<file path="config.mk">
export PLATFORM = ihp-sg13g2
export DESIGN_NAME = instr_fetch_flat
export DESIGN_NICKNAME = d
export VERILOG_FILES = /design/src/rtl/instr_fetch_if.sv /design/src/rtl/instr_fetch.sv /design/src/flat_wrapper.sv
export SDC_FILE = /design/constraint.sdc
export NUM_CORES = 1
export LEC_CHECK = 0
export BUFFER_PORTS_ARGS = -buffer_cell sg13g2_buf_2
export CORE_MARGIN = 25
export CORE_UTILIZATION = 59
export CTS_CLUSTER_SIZE = 6
export DETAILED_ROUTE_END_ITERATION = 8
export PLACE_DENSITY = 0.87
export SLEW_MARGIN = 15
export SYNTH_ARGS = -nofsm -noshare
export SYNTH_HDL_FRONTEND = slang
export SYNTH_SLANG_ARGS = --single-unit
</file>
<file path="constraint.sdc">
create_clock -name clk -period 2.35 [get_ports clk]
set_input_delay 0.1175 -clock clk [delete_from_list [all_inputs] [get_ports clk]]
set_output_delay 0.1175 -clock clk [all_outputs]
set_load 0.02 [all_outputs]
</file>
<file path="src/rtl/instr_fetch_if.sv">
// Fetch-unit bundle: PC handoff, instruction memory request/ack, decode-side queue head.
// The master side belongs to the fetch unit; the slave side is the PC, memory and decode environment.
interface instr_fetch_if #(
    parameter int ADDR_WIDTH = 12,
    parameter int DATA_WIDTH = 16
);
    logic [ADDR_WIDTH-1:0] pc_in;
    logic                  pc_take;
    logic                  imem_req;
    logic [ADDR_WIDTH-1:0] imem_addr;
    logic                  imem_ack;
    logic [DATA_WIDTH-1:0] imem_rdata;
    logic                  flush;
    logic                  if_valid;
    logic [DATA_WIDTH-1:0] if_instr;
    logic [ADDR_WIDTH-1:0] if_pc;
    logic                  id_ready;

    modport master (
        input  pc_in, imem_ack, imem_rdata, flush, id_ready,
        output pc_take, imem_req, imem_addr, if_valid, if_instr, if_pc
    );

    modport slave (
        output pc_in, imem_ack, imem_rdata, flush, id_ready,
        input  pc_take, imem_req, imem_addr, if_valid, if_instr, if_pc
    );
endinterface

</file>
<file path="src/rtl/instr_fetch.sv">
// Instruction fetch: one outstanding memory request feeding a 2-entry {addr, instr} queue.
// Zero-wait memory gives one instruction per cycle; pc_take stalls when the queue would be full.
module instr_fetch #(
    parameter int ADDR_WIDTH = 12,
    parameter int DATA_WIDTH = 16
) (
    input  logic           clk,
    input  logic           reset,
    instr_fetch_if.master  bus
);
    typedef enum logic [1:0] {IDLE, WAIT, DISCARD} state_t;

    state_t                state, state_nxt;
    logic [1:0]            count, count_post, count_nxt;
    logic                  wr_ptr, rd_ptr;
    logic [ADDR_WIDTH-1:0] addr_mem [2];
    logic [DATA_WIDTH-1:0] data_mem [2];
    logic [ADDR_WIDTH-1:0] req_addr;
    logic                  push, pop, take;

    // A pop during flush is still a handshake with decode; the flush then empties the queue.
    assign pop        = (count != 2'd0) && bus.id_ready;
    assign push       = (state == WAIT) && bus.imem_ack && !bus.flush;
    assign count_post = count + 2'(push) - 2'(pop);
    assign count_nxt  = bus.flush ? 2'd0 : count_post;

    always_comb begin
        state_nxt = state;
        take      = 1'b0;
        case (state)
            IDLE: begin
                if (!bus.flush && count != 2'd2) begin
                    take      = 1'b1;
                    state_nxt = WAIT;
                end
            end
            WAIT: begin
                if (bus.flush) begin
                    state_nxt = bus.imem_ack ? IDLE : DISCARD;
                end else if (bus.imem_ack) begin
                    if (count_post < 2'd2) take = 1'b1;
                    else                   state_nxt = IDLE;
                end
            end
            DISCARD: begin
                // The stale response is consumed on ack, even if another flush arrives with it.
                if (bus.imem_ack) state_nxt = IDLE;
            end
            default: state_nxt = IDLE;
        endcase
        if (reset) take = 1'b0;
    end

    always_ff @(posedge clk) begin
        if (reset) begin
            state    <= IDLE;
            count    <= 2'd0;
            wr_ptr   <= 1'b0;
            rd_ptr   <= 1'b0;
            req_addr <= '0;
        end else begin
            state <= state_nxt;
            count <= count_nxt;
            if (bus.flush) begin
                wr_ptr <= 1'b0;
                rd_ptr <= 1'b0;
            end else begin
                if (push) wr_ptr <= ~wr_ptr;
                if (pop)  rd_ptr <= ~rd_ptr;
            end
            if (take) req_addr <= bus.pc_in;
        end
    end

    always_ff @(posedge clk) begin
        if (push && !reset) begin
            addr_mem[wr_ptr] <= req_addr;
            data_mem[wr_ptr] <= bus.imem_rdata;
        end
    end

    assign bus.pc_take   = take;
    assign bus.imem_req  = (state != IDLE);
    assign bus.imem_addr = req_addr;
    assign bus.if_valid  = (count != 2'd0);
    assign bus.if_instr  = data_mem[rd_ptr];
    assign bus.if_pc     = addr_mem[rd_ptr];
endmodule

</file>
<file path="src/flat_wrapper.sv">
// flat-port wrapper written by rule: the top's interface ports become plain ports
module instr_fetch_flat 
#(
    parameter int ADDR_WIDTH = 12,
    parameter int DATA_WIDTH = 16
)
  (clk, reset, bus_pc_in, bus_imem_ack, bus_imem_rdata, bus_flush, bus_id_ready, bus_pc_take, bus_imem_req, bus_imem_addr, bus_if_valid, bus_if_instr, bus_if_pc);
  instr_fetch_if #(.ADDR_WIDTH(ADDR_WIDTH), .DATA_WIDTH(DATA_WIDTH)) bus_i ();
  input  logic clk;
  input  logic reset;
  input wire logic [$bits(bus_i.pc_in)-1:0] bus_pc_in;
  input wire logic [$bits(bus_i.imem_ack)-1:0] bus_imem_ack;
  input wire logic [$bits(bus_i.imem_rdata)-1:0] bus_imem_rdata;
  input wire logic [$bits(bus_i.flush)-1:0] bus_flush;
  input wire logic [$bits(bus_i.id_ready)-1:0] bus_id_ready;
  output wire logic [$bits(bus_i.pc_take)-1:0] bus_pc_take;
  output wire logic [$bits(bus_i.imem_req)-1:0] bus_imem_req;
  output wire logic [$bits(bus_i.imem_addr)-1:0] bus_imem_addr;
  output wire logic [$bits(bus_i.if_valid)-1:0] bus_if_valid;
  output wire logic [$bits(bus_i.if_instr)-1:0] bus_if_instr;
  output wire logic [$bits(bus_i.if_pc)-1:0] bus_if_pc;
  assign bus_i.pc_in = bus_pc_in;
  assign bus_i.imem_ack = bus_imem_ack;
  assign bus_i.imem_rdata = bus_imem_rdata;
  assign bus_i.flush = bus_flush;
  assign bus_i.id_ready = bus_id_ready;
  assign bus_pc_take = bus_i.pc_take;
  assign bus_imem_req = bus_i.imem_req;
  assign bus_imem_addr = bus_i.imem_addr;
  assign bus_if_valid = bus_i.if_valid;
  assign bus_if_instr = bus_i.if_instr;
  assign bus_if_pc = bus_i.if_pc;
  instr_fetch #(.ADDR_WIDTH(ADDR_WIDTH), .DATA_WIDTH(DATA_WIDTH)) u_core (.clk(clk), .reset(reset), .bus(bus_i));
endmodule
</file>
Word-level counts from Yosys, hierarchy flattened

Memory sizes are Yosys's and may differ from the RTL's. A register that Yosys moved wholly into a read port is not among the register bits.
Index checks and enable logic that the tools add are counted.

Register bits after elaboration: 18
RAM bits: 56
Input port bits: 33
Memories: 2

Add/subtract/negate cells: 2
Order comparisons: 1
Equal/unequal tests: 7
Mux-type cells: 19
Bitwise logic cells: 2
Reductions and logical operators: 12

Memories:

| name            | depth | width | read ports | clocked after Yosys merged registers in | write ports | line              | source |
|---|---|---|---|---|---|---|---|
| u_core.data_mem | 2     | 16    | 1          | 1                                       | 1           | instr_fetch.sv:17 | `logic [DATA_WIDTH-1:0] data_mem [2];` |
| u_core.addr_mem | 2     | 12    | 1          | 1                                       | 1           | instr_fetch.sv:16 | `logic [ADDR_WIDTH-1:0] addr_mem [2];` |

Operators with widths:

| cell                                                                   | number |
|---|---|
| 2-bit two-way mux                                                      | 6 |
| 1-bit two-way mux                                                      | 11 |
| 3-bit != test (second input constant)                                  | 2 |
| 2-bit case mux with 3 select lines                                     | 1 |
| 1-bit logical AND                                                      | 5 |
| 2-bit != test (second input constant)                                  | 2 |
| 4-bit AND reduction                                                    | 1 |
| 2-bit nonzero test                                                     | 2 |
| 2-bit by 1-bit adder with 2-bit output                                 | 1 |
| 2-bit by 1-bit equality test with 1-bit output (second input constant) | 1 |
| 2-bit equality test (second input constant)                            | 1 |
| 1-bit zero test                                                        | 2 |
| 2-bit zero test                                                        | 1 |
| 2-bit less-than comparator (second input constant)                     | 1 |
| 2-bit by 1-bit != test with 1-bit output (second input constant)       | 1 |
| 1-bit NOT                                                              | 2 |
| 1-bit case mux with 2 select lines                                     | 1 |
| 2-bit OR reduction                                                     | 1 |
| 2-bit by 1-bit subtractor with 2-bit output                            | 1 |

Depth between registers and ports, before layout

Gate-level depths: netlist (run 1).

Depth in word-level cells: 11
Mapped depth: 6
Gate-level depth less buffers: 4

Worst setup path after synthesis (run 1)

No wires, ideal clock.

Path kind: reg2reg
Start point: register u_core.count[0]
End point: register u_core.req_addr[0], in the netlist u_core.bus.imem_addr[0]
Library setup time: 0.122 ns
Data arrival time: 0.895 ns
Required time: 2.228 ns
Path slack: 1.333 ns
Cell stages (with the launch flop): 6
Path buffers: 1
Clock period less this slack: 1.017 ns
Cells stage by stage: dfrbpq_1 -> nor2b_1 -> xnor2_1 -> a21oi_1 -> buf_4 -> mux2_1

Longest elaborated chain between the ends: 9

RTL lines:

| what                                                                           | line              | source |
|---|---|---|
| from (decl)                                                                    | instr_fetch.sv:14 | `logic [1:0] count, count_post, count_nxt;` |
| from (signal assigned)                                                         | instr_fetch.sv:63 | `count <= count_nxt;` |
| branches (longest 7 deep; another with 2-bit by 1-bit adder with 2-bit output) | n/a               |  |
| 1-bit case mux with 2 select lines *                                           | instr_fetch.sv:30 | `case (state)` |
| 1-bit two-way mux *                                                            | instr_fetch.sv:51 | `if (reset) take = 1'b0;` |
| to (signal assigned)                                                           | instr_fetch.sv:71 | `if (take) req_addr <= bus.pc_in;` |
| to (decl)                                                                      | instr_fetch.sv:18 | `logic [ADDR_WIDTH-1:0] req_addr;` |

Mark *: on every way between the ends.
A chain may end at the register's enable or synchronous reset.

==> results.md, run 1 <==
- Number of clock sinks: 75
- Placed wire-length estimate after detailed placement: approximately 8.1 mm
- Worst setup SP type: flip-flop
- Failing checks: fanout limit
- Via/cell ratio: 5.05
- Detailed-route wire length per cell: roughly 24 um
- Design area: about 0.0081 mm^2
- Remaining Overflow, GRT: 0
- Horizontal die dimension: ~150 um
- Mean Syn Cell Area: 25.3 um^2
- Final wirelength: 10.6 mm
- Crit path required time: between 2 and 2.5 ns
- Antenna violations before repair: 0
- Layer with the highest usage: Metal2
- Capture endpoint of the worst hold path: u_core.bus.imem_addr[10]
- Routing usage on Metal4: 0
- CTS H-tree depth: 4
- Most repeated cell in the gate-level netlist after synthesis: sg13g2_mux2_1
- Standard cell core area: ~0.01 mm^2
- Number of design rule violations left after detail routing: 0
- Clock transition time at the flip-flop clock pins of the worst setup and hold paths: ~0.03 ns
- N_diodes: 0
- Main flop type after synthesis: sg13g2_dfrbpq_1
- Startpoint of the tightest hold check path: bus_pc_in[10]
- Max-cap check violation count: 0
- Largest net degree at the start of global routing: 17
- Number of hold violations in the final report: 0
- Nature of the critical path endpoint: output pin
- Power density relative to cell area: a little under 400 mW/mm^2
- Register area: 0.00367 mm^2
- Final layout net count: around 470
- Slew @ Worst Pin: ~0.29 ns
- Area leader, netlist: sg13g2_dfrbpq_1
- CTS root buf: sg13g2_buf_4
- Clock period minus worst slack: approximately 1.6 ns
- Cell area after placement: 0.00735 mm^2
- Number of instances in the synthesized netlist: 247
- Worst setup slack before clock tree synthesis: approximately 0.93 ns
- Peak supply drop: 4760 uV
- Total routing usage reported by global routing: 0.0647
- Setup slack of the critical path after layout: around 0.71 ns
- Initial core utilization: 0.622
- Multi-input gate area in the final layout: 0.00233 mm^2
- DRT Metal2 WL: about 5.7 mm
- Final estimated routing congestion in global placement: around 0.52
- Vias in the first global route: about 2,500
- Pins over their fanout limit: 1
- Final sum of negative setup slack: 0 ns
- Kind of critical path: flip-flop to output pin
- Highest fanout seen on the critical path: 8
- Portion of the post-synthesis area used by sequential elements: 0.588
- Biggest area contributors in the synthesized netlist: sg13g2_dfrbpq_1 (59%), sg13g2_mux2_1 (28%), sg13g2_nor2b_1 (3.9%)
- Layout cell share with drive strength beyond 1: 0.215
- Worst min-delay path category: primary input to flip-flop
- Synth top cells by count: sg13g2_mux2_1 (97), sg13g2_dfrbpq_1 (75), sg13g2_nor2b_1 (27)
- GR Layer Usage Metal3: 0.106
- Post-layout total power: ~3200 uW
- Post-synthesis cell type count: 25
- Final number of max-transition violations: 0
- Total I/O pin count: 76
- Via count: about 2,200
- Final critical-path share of the clock period: 0.697
- Number of buffers inserted during clock tree synthesis: 17
- TritonCTS clock tree: built
- Leakage power of the design: between 0.15 and 0.2 uW
- Layout fillers: 375
- Layout area overhead: 29.1%
- Number of buffers between clock root and the deepest sink: 2
- Post-Syn Area: 0.00625 mm^2
- Clock latency at the later pin of the worst-skew pair: 0.33 ns
- Worst reg-to-reg setup slack: around 0.9 ns
- Die extent in y: around 150 um
- Depth of the most critical reg-to-reg path: 6
- Wire length of the first global-routing pass: 16.6 mm
- Reg2reg end: u_core.addr_mem[1][1]
- Placement Rows: 26
- Outcome: complete, but fails checks
- Number of design-rule violations left by the first detailed-router iteration: 86
- Port Buffer Count: 75
- N_taps: 0
- Length of the first detailed-routing pass in iterations: 4
- Die Outline Area: roughly 0.023 mm^2
- Maximum achievable frequency: 610 MHz
- Routed Metal4 length: 67 um
- Largest clock skew in the final design: around 0.0063 ns
- Final setup violation count: 0
- Slew margin rel.: 0.885
- Global routing usage on Metal2: 0.159
- Routed Antenna Nets: 0
- Number of instances on the worst hold path: 3
- YS warnings: 1
- Data arrival time at the worst-slack endpoint: about 1.5 ns
- Metal3 WL: about 4.8 mm
- Yosys reg bits: 75
- Unrepaired setup endpoints after global routing: false
- Worst Hold Slack: 0.0422 ns
- Startpoint of the lowest-slack register-to-register path: u_core.state[1]
- Post-CTS setup repair buffer count: 0
- Share of the synthesized area in the top cell type: 0.588
==> metal layers <==
metal / up-vias / share of wire
Metal2: 971 / 0.54
Metal5: - / 0
Metal4: 0 / 0.0063
Metal1: 1228 / -
Metal3: 12 / 0.46
==> per-stage QoR <==
stage / cells / util
after global routing: 438 / 0.802
after floorplan: 321 / -
final: 438 / 0.802
after detailed placement: 398 / 0.731
after global placement: 398 / 0.731
after CTS: 438 / 0.802
==> worst max-delay path by stage <==
| stage | cells past startpoint | start | slack [ns] | to |
|---|---|---|---|---|
| after floorplan | 5 | u_core.count[0] | 1.33 | u_core.bus.imem_addr[0] |
| after global placement | 7 | bus_flush | 1.01 | u_core.data_mem[1][13] |
| final | 4 | flip-flop | 0.71 | bus_if_instr[12] |
| after detailed placement | 7 | bus_flush | 0.93 | u_core.data_mem[1][13] |
| after global routing | 4 | flip-flop | 0.57 | bus_if_instr[12] |
| after CTS | 4 | flip-flop | 0.68 | bus_if_instr[12] |
==> logic make-up after synthesis <==
group,Yosys count,share of synthesized area
multiplexers,97,0.282
XOR/XNOR,4,0.00930
flip-flops,75,0.588
other,1,0.00116
AND/OR/NAND/NOR,48,0.0715
AO/OA/AOI/OAI,7,0.0102
buffers and inverters,15,0.0378
==> worst max-delay path, stage by stage, from the launching register on <==
cell             delay [ns]
sg13g2_dfrbpq_1        0.32
sg13g2_buf_1           0.27
sg13g2_buf_1           0.28
sg13g2_mux2_1          0.22
sg13g2_buf_2           0.10
==> where the power goes <==
group	total, uW	internal (uW)	switching (uW)
Sequential	1940	1900	46.7
Clock	845	519	326
Combinational	401	217	184
Total	3190	2630	557
==> cell usage in the layout, fill, tap and decap left out, types with 2 or more instances in the layout <==
cell type | netlist | final
sg13g2_buf_2 | 3 | 75
sg13g2_nor4_1 | 2 | 2
sg13g2_or2_1 | 4 | 4
sg13g2_nor2_1 | 4 | 4
sg13g2_nor2b_1 | 27 | 27
sg13g2_buf_8 | 2 | 16
sg13g2_o21ai_1 | 3 | 3
sg13g2_inv_1 | 1 | 6
sg13g2_buf_1 | 5 | 16
sg13g2_tiehi | 1 | 75
sg13g2_xor2_1 | 2 | 2
sg13g2_dlygate4sd3_1 | 0 | 18
sg13g2_a21oi_1 | 4 | 4
sg13g2_dfrbpq_1 | 75 | 75
sg13g2_xnor2_1 | 2 | 2
sg13g2_nand2_1 | 3 | 3
sg13g2_mux2_1 | 97 | 97
sg13g2_nor3_1 | 2 | 2
==> what timing repair did <==
action                                 in CTS  in global routing
resized for setup                           0                  0
endpoints found under the hold margin      33                  0
hold buffers                               18                  0
==> sequential cells by signal, summed over array words and instances (netlist names), named ones only <==
register and cells:
u_core.rd_ptr 1, u_core.bus.imem_addr 12, u_core.wr_ptr 1, u_core.data_mem 32
u_core.count 2, u_core.addr_mem 24, u_core.state 2
==> final cells by class <==
class,count,share of cell area
clock buffers,17,0.0486
clock inverters,5,0.00338
inverters,1,0.000675
multi-input cells,156,0.289
flip-flops and latches,75,0.456
tie cells,75,0.0675
repair buffers,109,0.135
(Power assumes the default switching activity.)
==> run 2: changes to the inputs <==
- CORE_UTILIZATION: 59 -> 55
- PLACE_DENSITY: 0.87 -> 0.82
- clock period: 2.35 -> 1.65 ns (I/O delays scaled with it)
==> run 2 against run 1 <==
Compared with the run above: the flow still finishes with violations (fanout limit); die area grew 4.9%; wire length grew 4.5%; critical path depth grew 2; combinational power grew 47%; worst setup slack lost 0.39 ns; non-clock buffer count grew 14; global-route usage is essentially flat; critical path type is now flip-flop to flip-flop; largest cell class unchanged.
==> results.md, run 2 (synthesis gave the netlist of run 1 again) <==
- Detailed-route wire length per cell: ~24 um
- Design area: between 0.008 and 0.009 mm^2
- Initial core utilization: 0.577
- Clock period minus worst slack: 1.33 ns
- Vias in the first global route: between 2,000 and 2,500
- Power density relative to cell area: approximately 550 mW/mm^2
- Layout area overhead: 32.8%
- Peak supply drop: roughly 3800 uV
- Largest clock skew in the final design: 0.00666 ns
- Worst min-delay path category: primary input to flip-flop
- Nature of the critical path endpoint: flip-flop
- N_taps: 0
- Highest-delay cell along the critical path: sg13g2_nand3b_1
- Slew @ Worst Pin: ~0.38 ns
- Layout fillers: approximately 430
- Highest fanout seen on the critical path: 8
- Routed Antenna Nets: 0
- Leakage power of the design: 0.222 uW
- Die extent in y: roughly 160 um
- Data arrival time at the worst-slack endpoint: roughly 1.5 ns
- Pins over their fanout limit: 1
- Worst setup SP type: flip-flop
- Horizontal die dimension: 157 um
- Commonest cells after routing, fill and taps aside: sg13g2_mux2_1 (97), sg13g2_buf_2 (77), sg13g2_dfrbpq_1 (75), sg13g2_tiehi (75), sg13g2_dlygate4sd3_1 (31)
- Outcome: complete, but fails checks
- Number of clock sinks: 75
- Number of hold violations in the final report: 0
- Clock latency at the later pin of the worst-skew pair: approximately 0.34 ns
- Final estimated routing congestion in global placement: 0.536
- Maximum achievable frequency: 754 MHz
- Max-cap check violation count: 0
- Number of buffers inserted during clock tree synthesis: 17
- Most common cell after layout, fill and taps aside: sg13g2_mux2_1
- Flip-flop count of the largest register, all copies and words added: 32
- Remaining Overflow, GRT: 0
- Placed wire-length estimate after detailed placement: around 8.5 mm
- Kind of critical path: flip-flop to flip-flop
- Final critical-path share of the clock period: 0.803
- N_diodes: 0
- CTS root buf: sg13g2_buf_4
- Startpoint of the lowest-slack register-to-register path: u_core.state[1]
- Unrepaired setup endpoints after global routing: false
- Highest cell delay on the worst timing path: 0.24 ns
- Final setup violation count: 0
- Final wirelength: approximately 11 mm
- Number of buffers between clock root and the deepest sink: 2
- Standard cell core area: between 0.01 and 0.015 mm^2
- Failing checks: fanout limit
- CTS H-tree depth: 4
- Cell chain of the critical path: nand2b_2, nor2_2, nand3b_1, buf_4, buf_2, mux2_1
- Crit path required time: around 1.9 ns
- Total routing usage reported by global routing: 0.0649
- Antenna violations before repair: 0
- Layout cell share with drive strength beyond 1: 0.215
- Post-CTS setup repair buffer count: 0
- Wire length of the first global-routing pass: 17.0 mm
- Multi-input gate area in the final layout: 0.00233 mm^2
- Largest net degree at the start of global routing: 17
- Cell area after placement: ~0.0074 mm^2
- Final number of max-transition violations: 0
- Total I/O pin count: 76
- Slew margin rel.: 0.848
- Number of design rule violations left after detail routing: 0
- Final layout net count: about 480
- TritonCTS clock tree: built
- Final sum of negative setup slack: 0 ns
- Number of design-rule violations left by the first detailed-router iteration: roughly 120
- Via count: roughly 2,200
- Count of buffer and inverter cells on the critical path: 2
- Via/cell ratio: ~4.9
- Port Buffer Count: 75
- Top delay family on crit path: simple AND/OR/NAND/NOR gates
- Register with the most flip-flops: u_core.data_mem
- Placement Rows: 27
- Length of the first detailed-routing pass in iterations: 4
- Clock transition time at the flip-flop clock pins of the worst setup and hold paths: around 0.04 ns
- Die Outline Area: between 0.02 and 0.025 mm^2
- Worst reg-to-reg setup slack: about 0.32 ns
- Startpoint of the tightest hold check path: bus_flush
- Register area: between 0.003 and 0.004 mm^2
- Launch point of the critical path: u_core.state[1]
## run 2: cell types whose count changed in the layout (fill, tap and decap cells not counted)
cell / previous run / this run
sg13g2_dlygate4sd3_1: 18 / 31
sg13g2_buf_4: 1 / 2
sg13g2_buf_1: 16 / 14
sg13g2_buf_2: 75 / 77
## run 2: path summary, 6_finish.rpt
path                      endpoint  cells after the start
min                  u_core.wr_ptr                      3
max reg2reg  u_core.data_mem[1][2]                      6
min reg2reg  u_core.addr_mem[0][2]                      1
max          u_core.data_mem[1][2]                      6
## run 2: what timing repair did
action	4_1_cts	5_1_grt
hold buffers	25	6
resized for setup	0	0
hold endpoints to repair	40	6
## run 2: routing by layer
| metal | GRT usage | vias up | routed length [um] |
|---|---|---|---|
| Metal2 | 0.164 | 964 | 6120 |
| Metal3 | 0.102 | 20 | 4870 |
| Metal5 | 0 | - | 0 |
| Metal1 | - | 1253 | - |
| Metal4 | 0 | 0 | 87 |
## run 2: power breakdown
group | switching [uW] | internal (uW)
sequential | 66.8 | 2700
clock | 473 | 739
combinational | 263 | 326
## run 2: cell type report
type	instances	share of cell area
flip-flops and latches	75	0.443
clock buffers	17	0.0473
repair buffers	123	0.159
tie cells	75	0.0656
inverters	1	0.000656
clock inverters	5	0.00328
multi-input cells	156	0.281
## run 2: worst min-delay path, cell delays in order
cell	delay (ns)
sg13g2_buf_2	0.06
sg13g2_or2_1	0.16
sg13g2_nor2_1	0.06
## run 2: per-stage QoR
stage	setup WS, ns	hold slack, ns	utilization	power [uW]	instances
global route	0.175	0.0447	0.766	4750	452
detailed placement	0.317	0.238	0.680	3340	399
global placement	0.316	0.222	0.680	3330	399
floorplan	0.633	0.141	-	3130	321
finish	0.324	0.0605	0.766	4570	452
CTS	0.305	0.000336	0.757	4580	446
==> run 3: changes to the inputs <==
- ABC_AREA: default -> 1
- CORE_UTILIZATION: 55 -> 50
- PLACE_DENSITY: 0.82 -> 0.78
- clock period: 1.65 -> 1.1 ns (I/O delays scaled with it)
==> run 3 against run 2 <==
Compared with the run above: the run ends with fanout limit, setup timing unresolved; combinational power grew to 4.0 times the previous value; synthesized cell count grew 49%; clock power grew 64%; hold slack lost 0.0060 ns; power grew 99%; count of clock-buffer cells in the layout grew 10; critical path type is now flip-flop to output pin.
==> results.md, run 3 <==
- Highest cell delay on the worst timing path: between 0.15 and 0.2 ns
- TritonCTS clock tree: built
- Fraction of power spent switching nets: 0.242
- Layout fillers: around 480
- Data arrival time at the worst-slack endpoint: between 1 and 1.5 ns
- Sequential group share of total power: 0.526
- Area leader, netlist: sg13g2_dfrbpq_1
- Worst Hold Slack: between 0.05 and 0.06 ns
- Highest-delay cell along the critical path: sg13g2_dfrbpq_2
- Number of design rule violations left after detail routing: 0
- Most repeated cell in the gate-level netlist after synthesis: sg13g2_nand2_1
- Final setup violation count: 71
- Detailed-route wire length per cell: 21.8 um
- Crit path required time: 1.04 ns
- Most common cell after layout, fill and taps aside: sg13g2_buf_2
- Worst setup SP type: flip-flop
- Final number of max-transition violations: 0
- Total I/O pin count: 76
- Worst setup slack before clock tree synthesis: -0.0675 ns
- Final layout net count: ~650
- Metal3 WL: ~5.5 mm
- Share of the synthesized area in the top cell type: 0.580
- Worst reg-to-reg setup slack: -0.25 ns
- Count of placed standard cells including taps: roughly 540
- Power share of the clock group: 0.217
- Clock latency at the later pin of the worst-skew pair: around 0.33 ns
- Net Switching: 2200 uW
- Number of instances in the synthesized netlist: around 370
- Pins over their fanout limit: 1
- Register with the most flip-flops: u_core.data_mem
- Maximum achievable frequency: roughly 700 MHz
- Biggest area contributors in the synthesized netlist: sg13g2_dfrbpq_1 (58%), sg13g2_nand2_1 (9.4%), sg13g2_o21ai_1 (8.5%)
- N_taps: 0
- Share of cell area taken by muxes after synthesis: 0.0803
- Post-Syn Area: 0.00633 mm^2
- Setup slack of the critical path after layout: -0.326 ns
- N_diodes: 0
- DRT Metal2 WL: between 7 and 8 mm
- Count of buffer and inverter cells on the critical path: 6
- Clock period minus worst slack: 1.43 ns
- Top delay family on crit path: simple AND/OR/NAND/NOR gates
- Final critical-path share of the clock period: 1.30
- Layout Utilization: 0.773
- Number of buffers inserted during clock tree synthesis: 17
- Slew margin rel.: 0.918
- Flip-flop count of the largest register, all copies and words added: 32
- Die extent in y: approximately 160 um
- Mean Syn Cell Area: about 17 um^2
- Register area: 0.00368 mm^2
- Post-layout instance count excluding filler cells: 632
- Synth top cells by count: sg13g2_nand2_1 (82), sg13g2_dfrbpq_1 (75), sg13g2_o21ai_1 (59)
- Final estimated routing congestion in global placement: approximately 0.53
- Total routing usage reported by global routing: 0.0681
- Port Buffer Count: 75
- Via/cell ratio: approximately 5
- Worst min-delay path category: primary input to flip-flop
- Parity-gate share of the synthesized area counting xor and xnor cells: 0.00229
- Antenna violations before repair: 0
- Clock transition time at the flip-flop clock pins of the worst setup and hold paths: roughly 0.030 ns
- Via count: roughly 3,200
- Max-cap check violation count: 0
- Yosys reg bits: 75
- Portion of the post-synthesis area used by sequential elements: 0.580
- Routed Antenna Nets: 0
- Number of clock sinks: 75
- Peak supply drop: 28,300 uV
- Length of the first detailed-routing pass in iterations: 4
- Remaining Overflow, GRT: 0
- Simple-gate area share of the yosys netlist: 0.185
- Wire length of the first global-routing pass: 20.2 mm
- Number of design-rule violations left by the first detailed-router iteration: 203
- Multi-input gate area in the final layout: 0.00229 mm^2
- Layout area overhead: 49.6%
- Outcome: complete, but fails checks
- Die Outline Area: 0.0264 mm^2
- Failing checks: fanout limit, setup timing
- YS warnings: 1
- Layout cell share with drive strength beyond 1: 0.256
- Combinational family with the most area after synthesis: simple AND/OR/NAND/NOR gates
- Nature of the critical path endpoint: output pin
- Placed wire-length estimate after detailed placement: approximately 9.2 mm
- Cell-internal power: 6890 uW
- Post-synthesis compound-gate area fraction: 0.0891
- Slew @ Worst Pin: between 0.2 and 0.25 ns
- Highest fanout seen on the critical path: 4
- Number of hold violations in the final report: 0
- Leakage power of the design: approximately 0.26 uW
- Placement Rows: 29
- Standard cell core area: 0.0123 mm^2
- Routed Metal4 length: ~340 um
- Commonest cells after routing, fill and taps aside: sg13g2_buf_2 (80), sg13g2_nand2_1 (75), sg13g2_tiehi (75)
- Kind of critical path: flip-flop to output pin
- Initial core utilization: 0.516
- CTS root buf: sg13g2_buf_4
- Main flop type after synthesis: sg13g2_dfrbpq_1
- Number of buffers between clock root and the deepest sink: 2
- Cell chain of the critical path: inv_4, nand2_2, nor3_2, buf_1, inv_2, nor2_2, nand3_1, and2_2, buf_8, inv_4, buf_8
- Largest clock skew in the final design: roughly 0.0036 ns
- Combinational share of power: 0.257
- Unrepaired setup endpoints after global routing: true
- Largest net degree at the start of global routing: 17
- Horizontal die dimension: about 160 um
- Final wirelength: 13.8 mm
- Post-synthesis cell type count: 23
- Power density relative to cell area: between 900 and 1000 mW/mm^2
- Vias in the first global route: between 3,000 and 4,000
- CTS H-tree depth: 4
[run 3: changes by cell type after synthesis, sizes merged, moves of 2 or more]
cell / change
nand2: +81
inv: +38
nand3: +19
a21oi: -2
nor4: -2
o21ai: +56
nor2: +25
xnor2: -2
nor2b: -24
buf: +5
or2: -4
mux2: -69
[run 3: cell families (layout without fill, tap and decap cells)]
logic type,count (synthesis),count (layout)
buf+inv,58,249
xor+xnor,1,1
flops,75,75
compound gates,62,62
mux,28,28
other cells,1,75
simple gates,142,142
[run 3: power by group through the flow]
stage	clock network, uW	logic (uW)	registers, uW
global placement	0	1940	4780
finish	1980	2340	4780
detailed placement	0	1990	4810
CTS	1990	2180	4770
floorplan	0	1200	4810
global route	2140	2560	4830
[run 3: stage by stage]
stage | instance area (um^2) | setup TNS [ns] | total power, uW
6_report | 9470 | -9.58 | 9090
5_1_grt | 9470 | -15.58 | 9530
4_1_cts | 9070 | -2.90 | 8940
3_5_place_dp | 7810 | -0.512 | 6800
3_3_place_gp | 7810 | 0 | 6730
2_1_floorplan | 6870 | 0 | 6000
[run 3: worst reg2reg max path, stage by stage (launching register included)]
cell and delay, ns:
sg13g2_dfrbpq_2 0.19, sg13g2_inv_4 0.03, sg13g2_nand2_2 0.06, sg13g2_nor3_2 0.14
sg13g2_buf_1 0.12, sg13g2_inv_2 0.03, sg13g2_nor2_2 0.06, sg13g2_nand3_1 0.11
sg13g2_and2_2 0.13, sg13g2_buf_8 0.08, sg13g2_buf_1 0.16, sg13g2_nor2_2 0.09
sg13g2_nor2_2 0.04
[run 3: area by class of cell]
cell class              instances  area share
multi-input cells             233       0.242
tie cells                      75      0.0575
clock buffers                  27      0.0490
flip-flops and latches         75       0.388
repair buffers                178       0.237
inverters                      39      0.0238
clock inverters                 5     0.00287
[run 3: timing repair]
| item | CTS | global route |
|---|---|---|
| setup endpoints to repair | 40 | 87 |
| setup buffers | 35 | 15 |
| gates resized for setup | 8 | 47 |
| hold buffers | 31 | 0 |
| pin swaps | 7 | 17 |
| endpoints found under the hold margin | 51 | 0 |
[run 3: layer usage]
metal,GRT usage,share of wire
Metal4,0.00327,0.025
Metal3,0.102,0.40
Metal2,0.176,0.58
Metal5,0,0
[run 3: worst paths after layout]
check                                       startpoint                       to  depth (start not counted)
worst min-delay path                         bus_flush          u_core.state[1]                          5
worst max-delay path                   u_core.state[1]              bus_pc_take                         11
worst min register to register  u_core.data_mem[0][14]   u_core.data_mem[0][14]                          2
worst max register to register         u_core.state[1]  u_core.bus.imem_addr[7]                         12
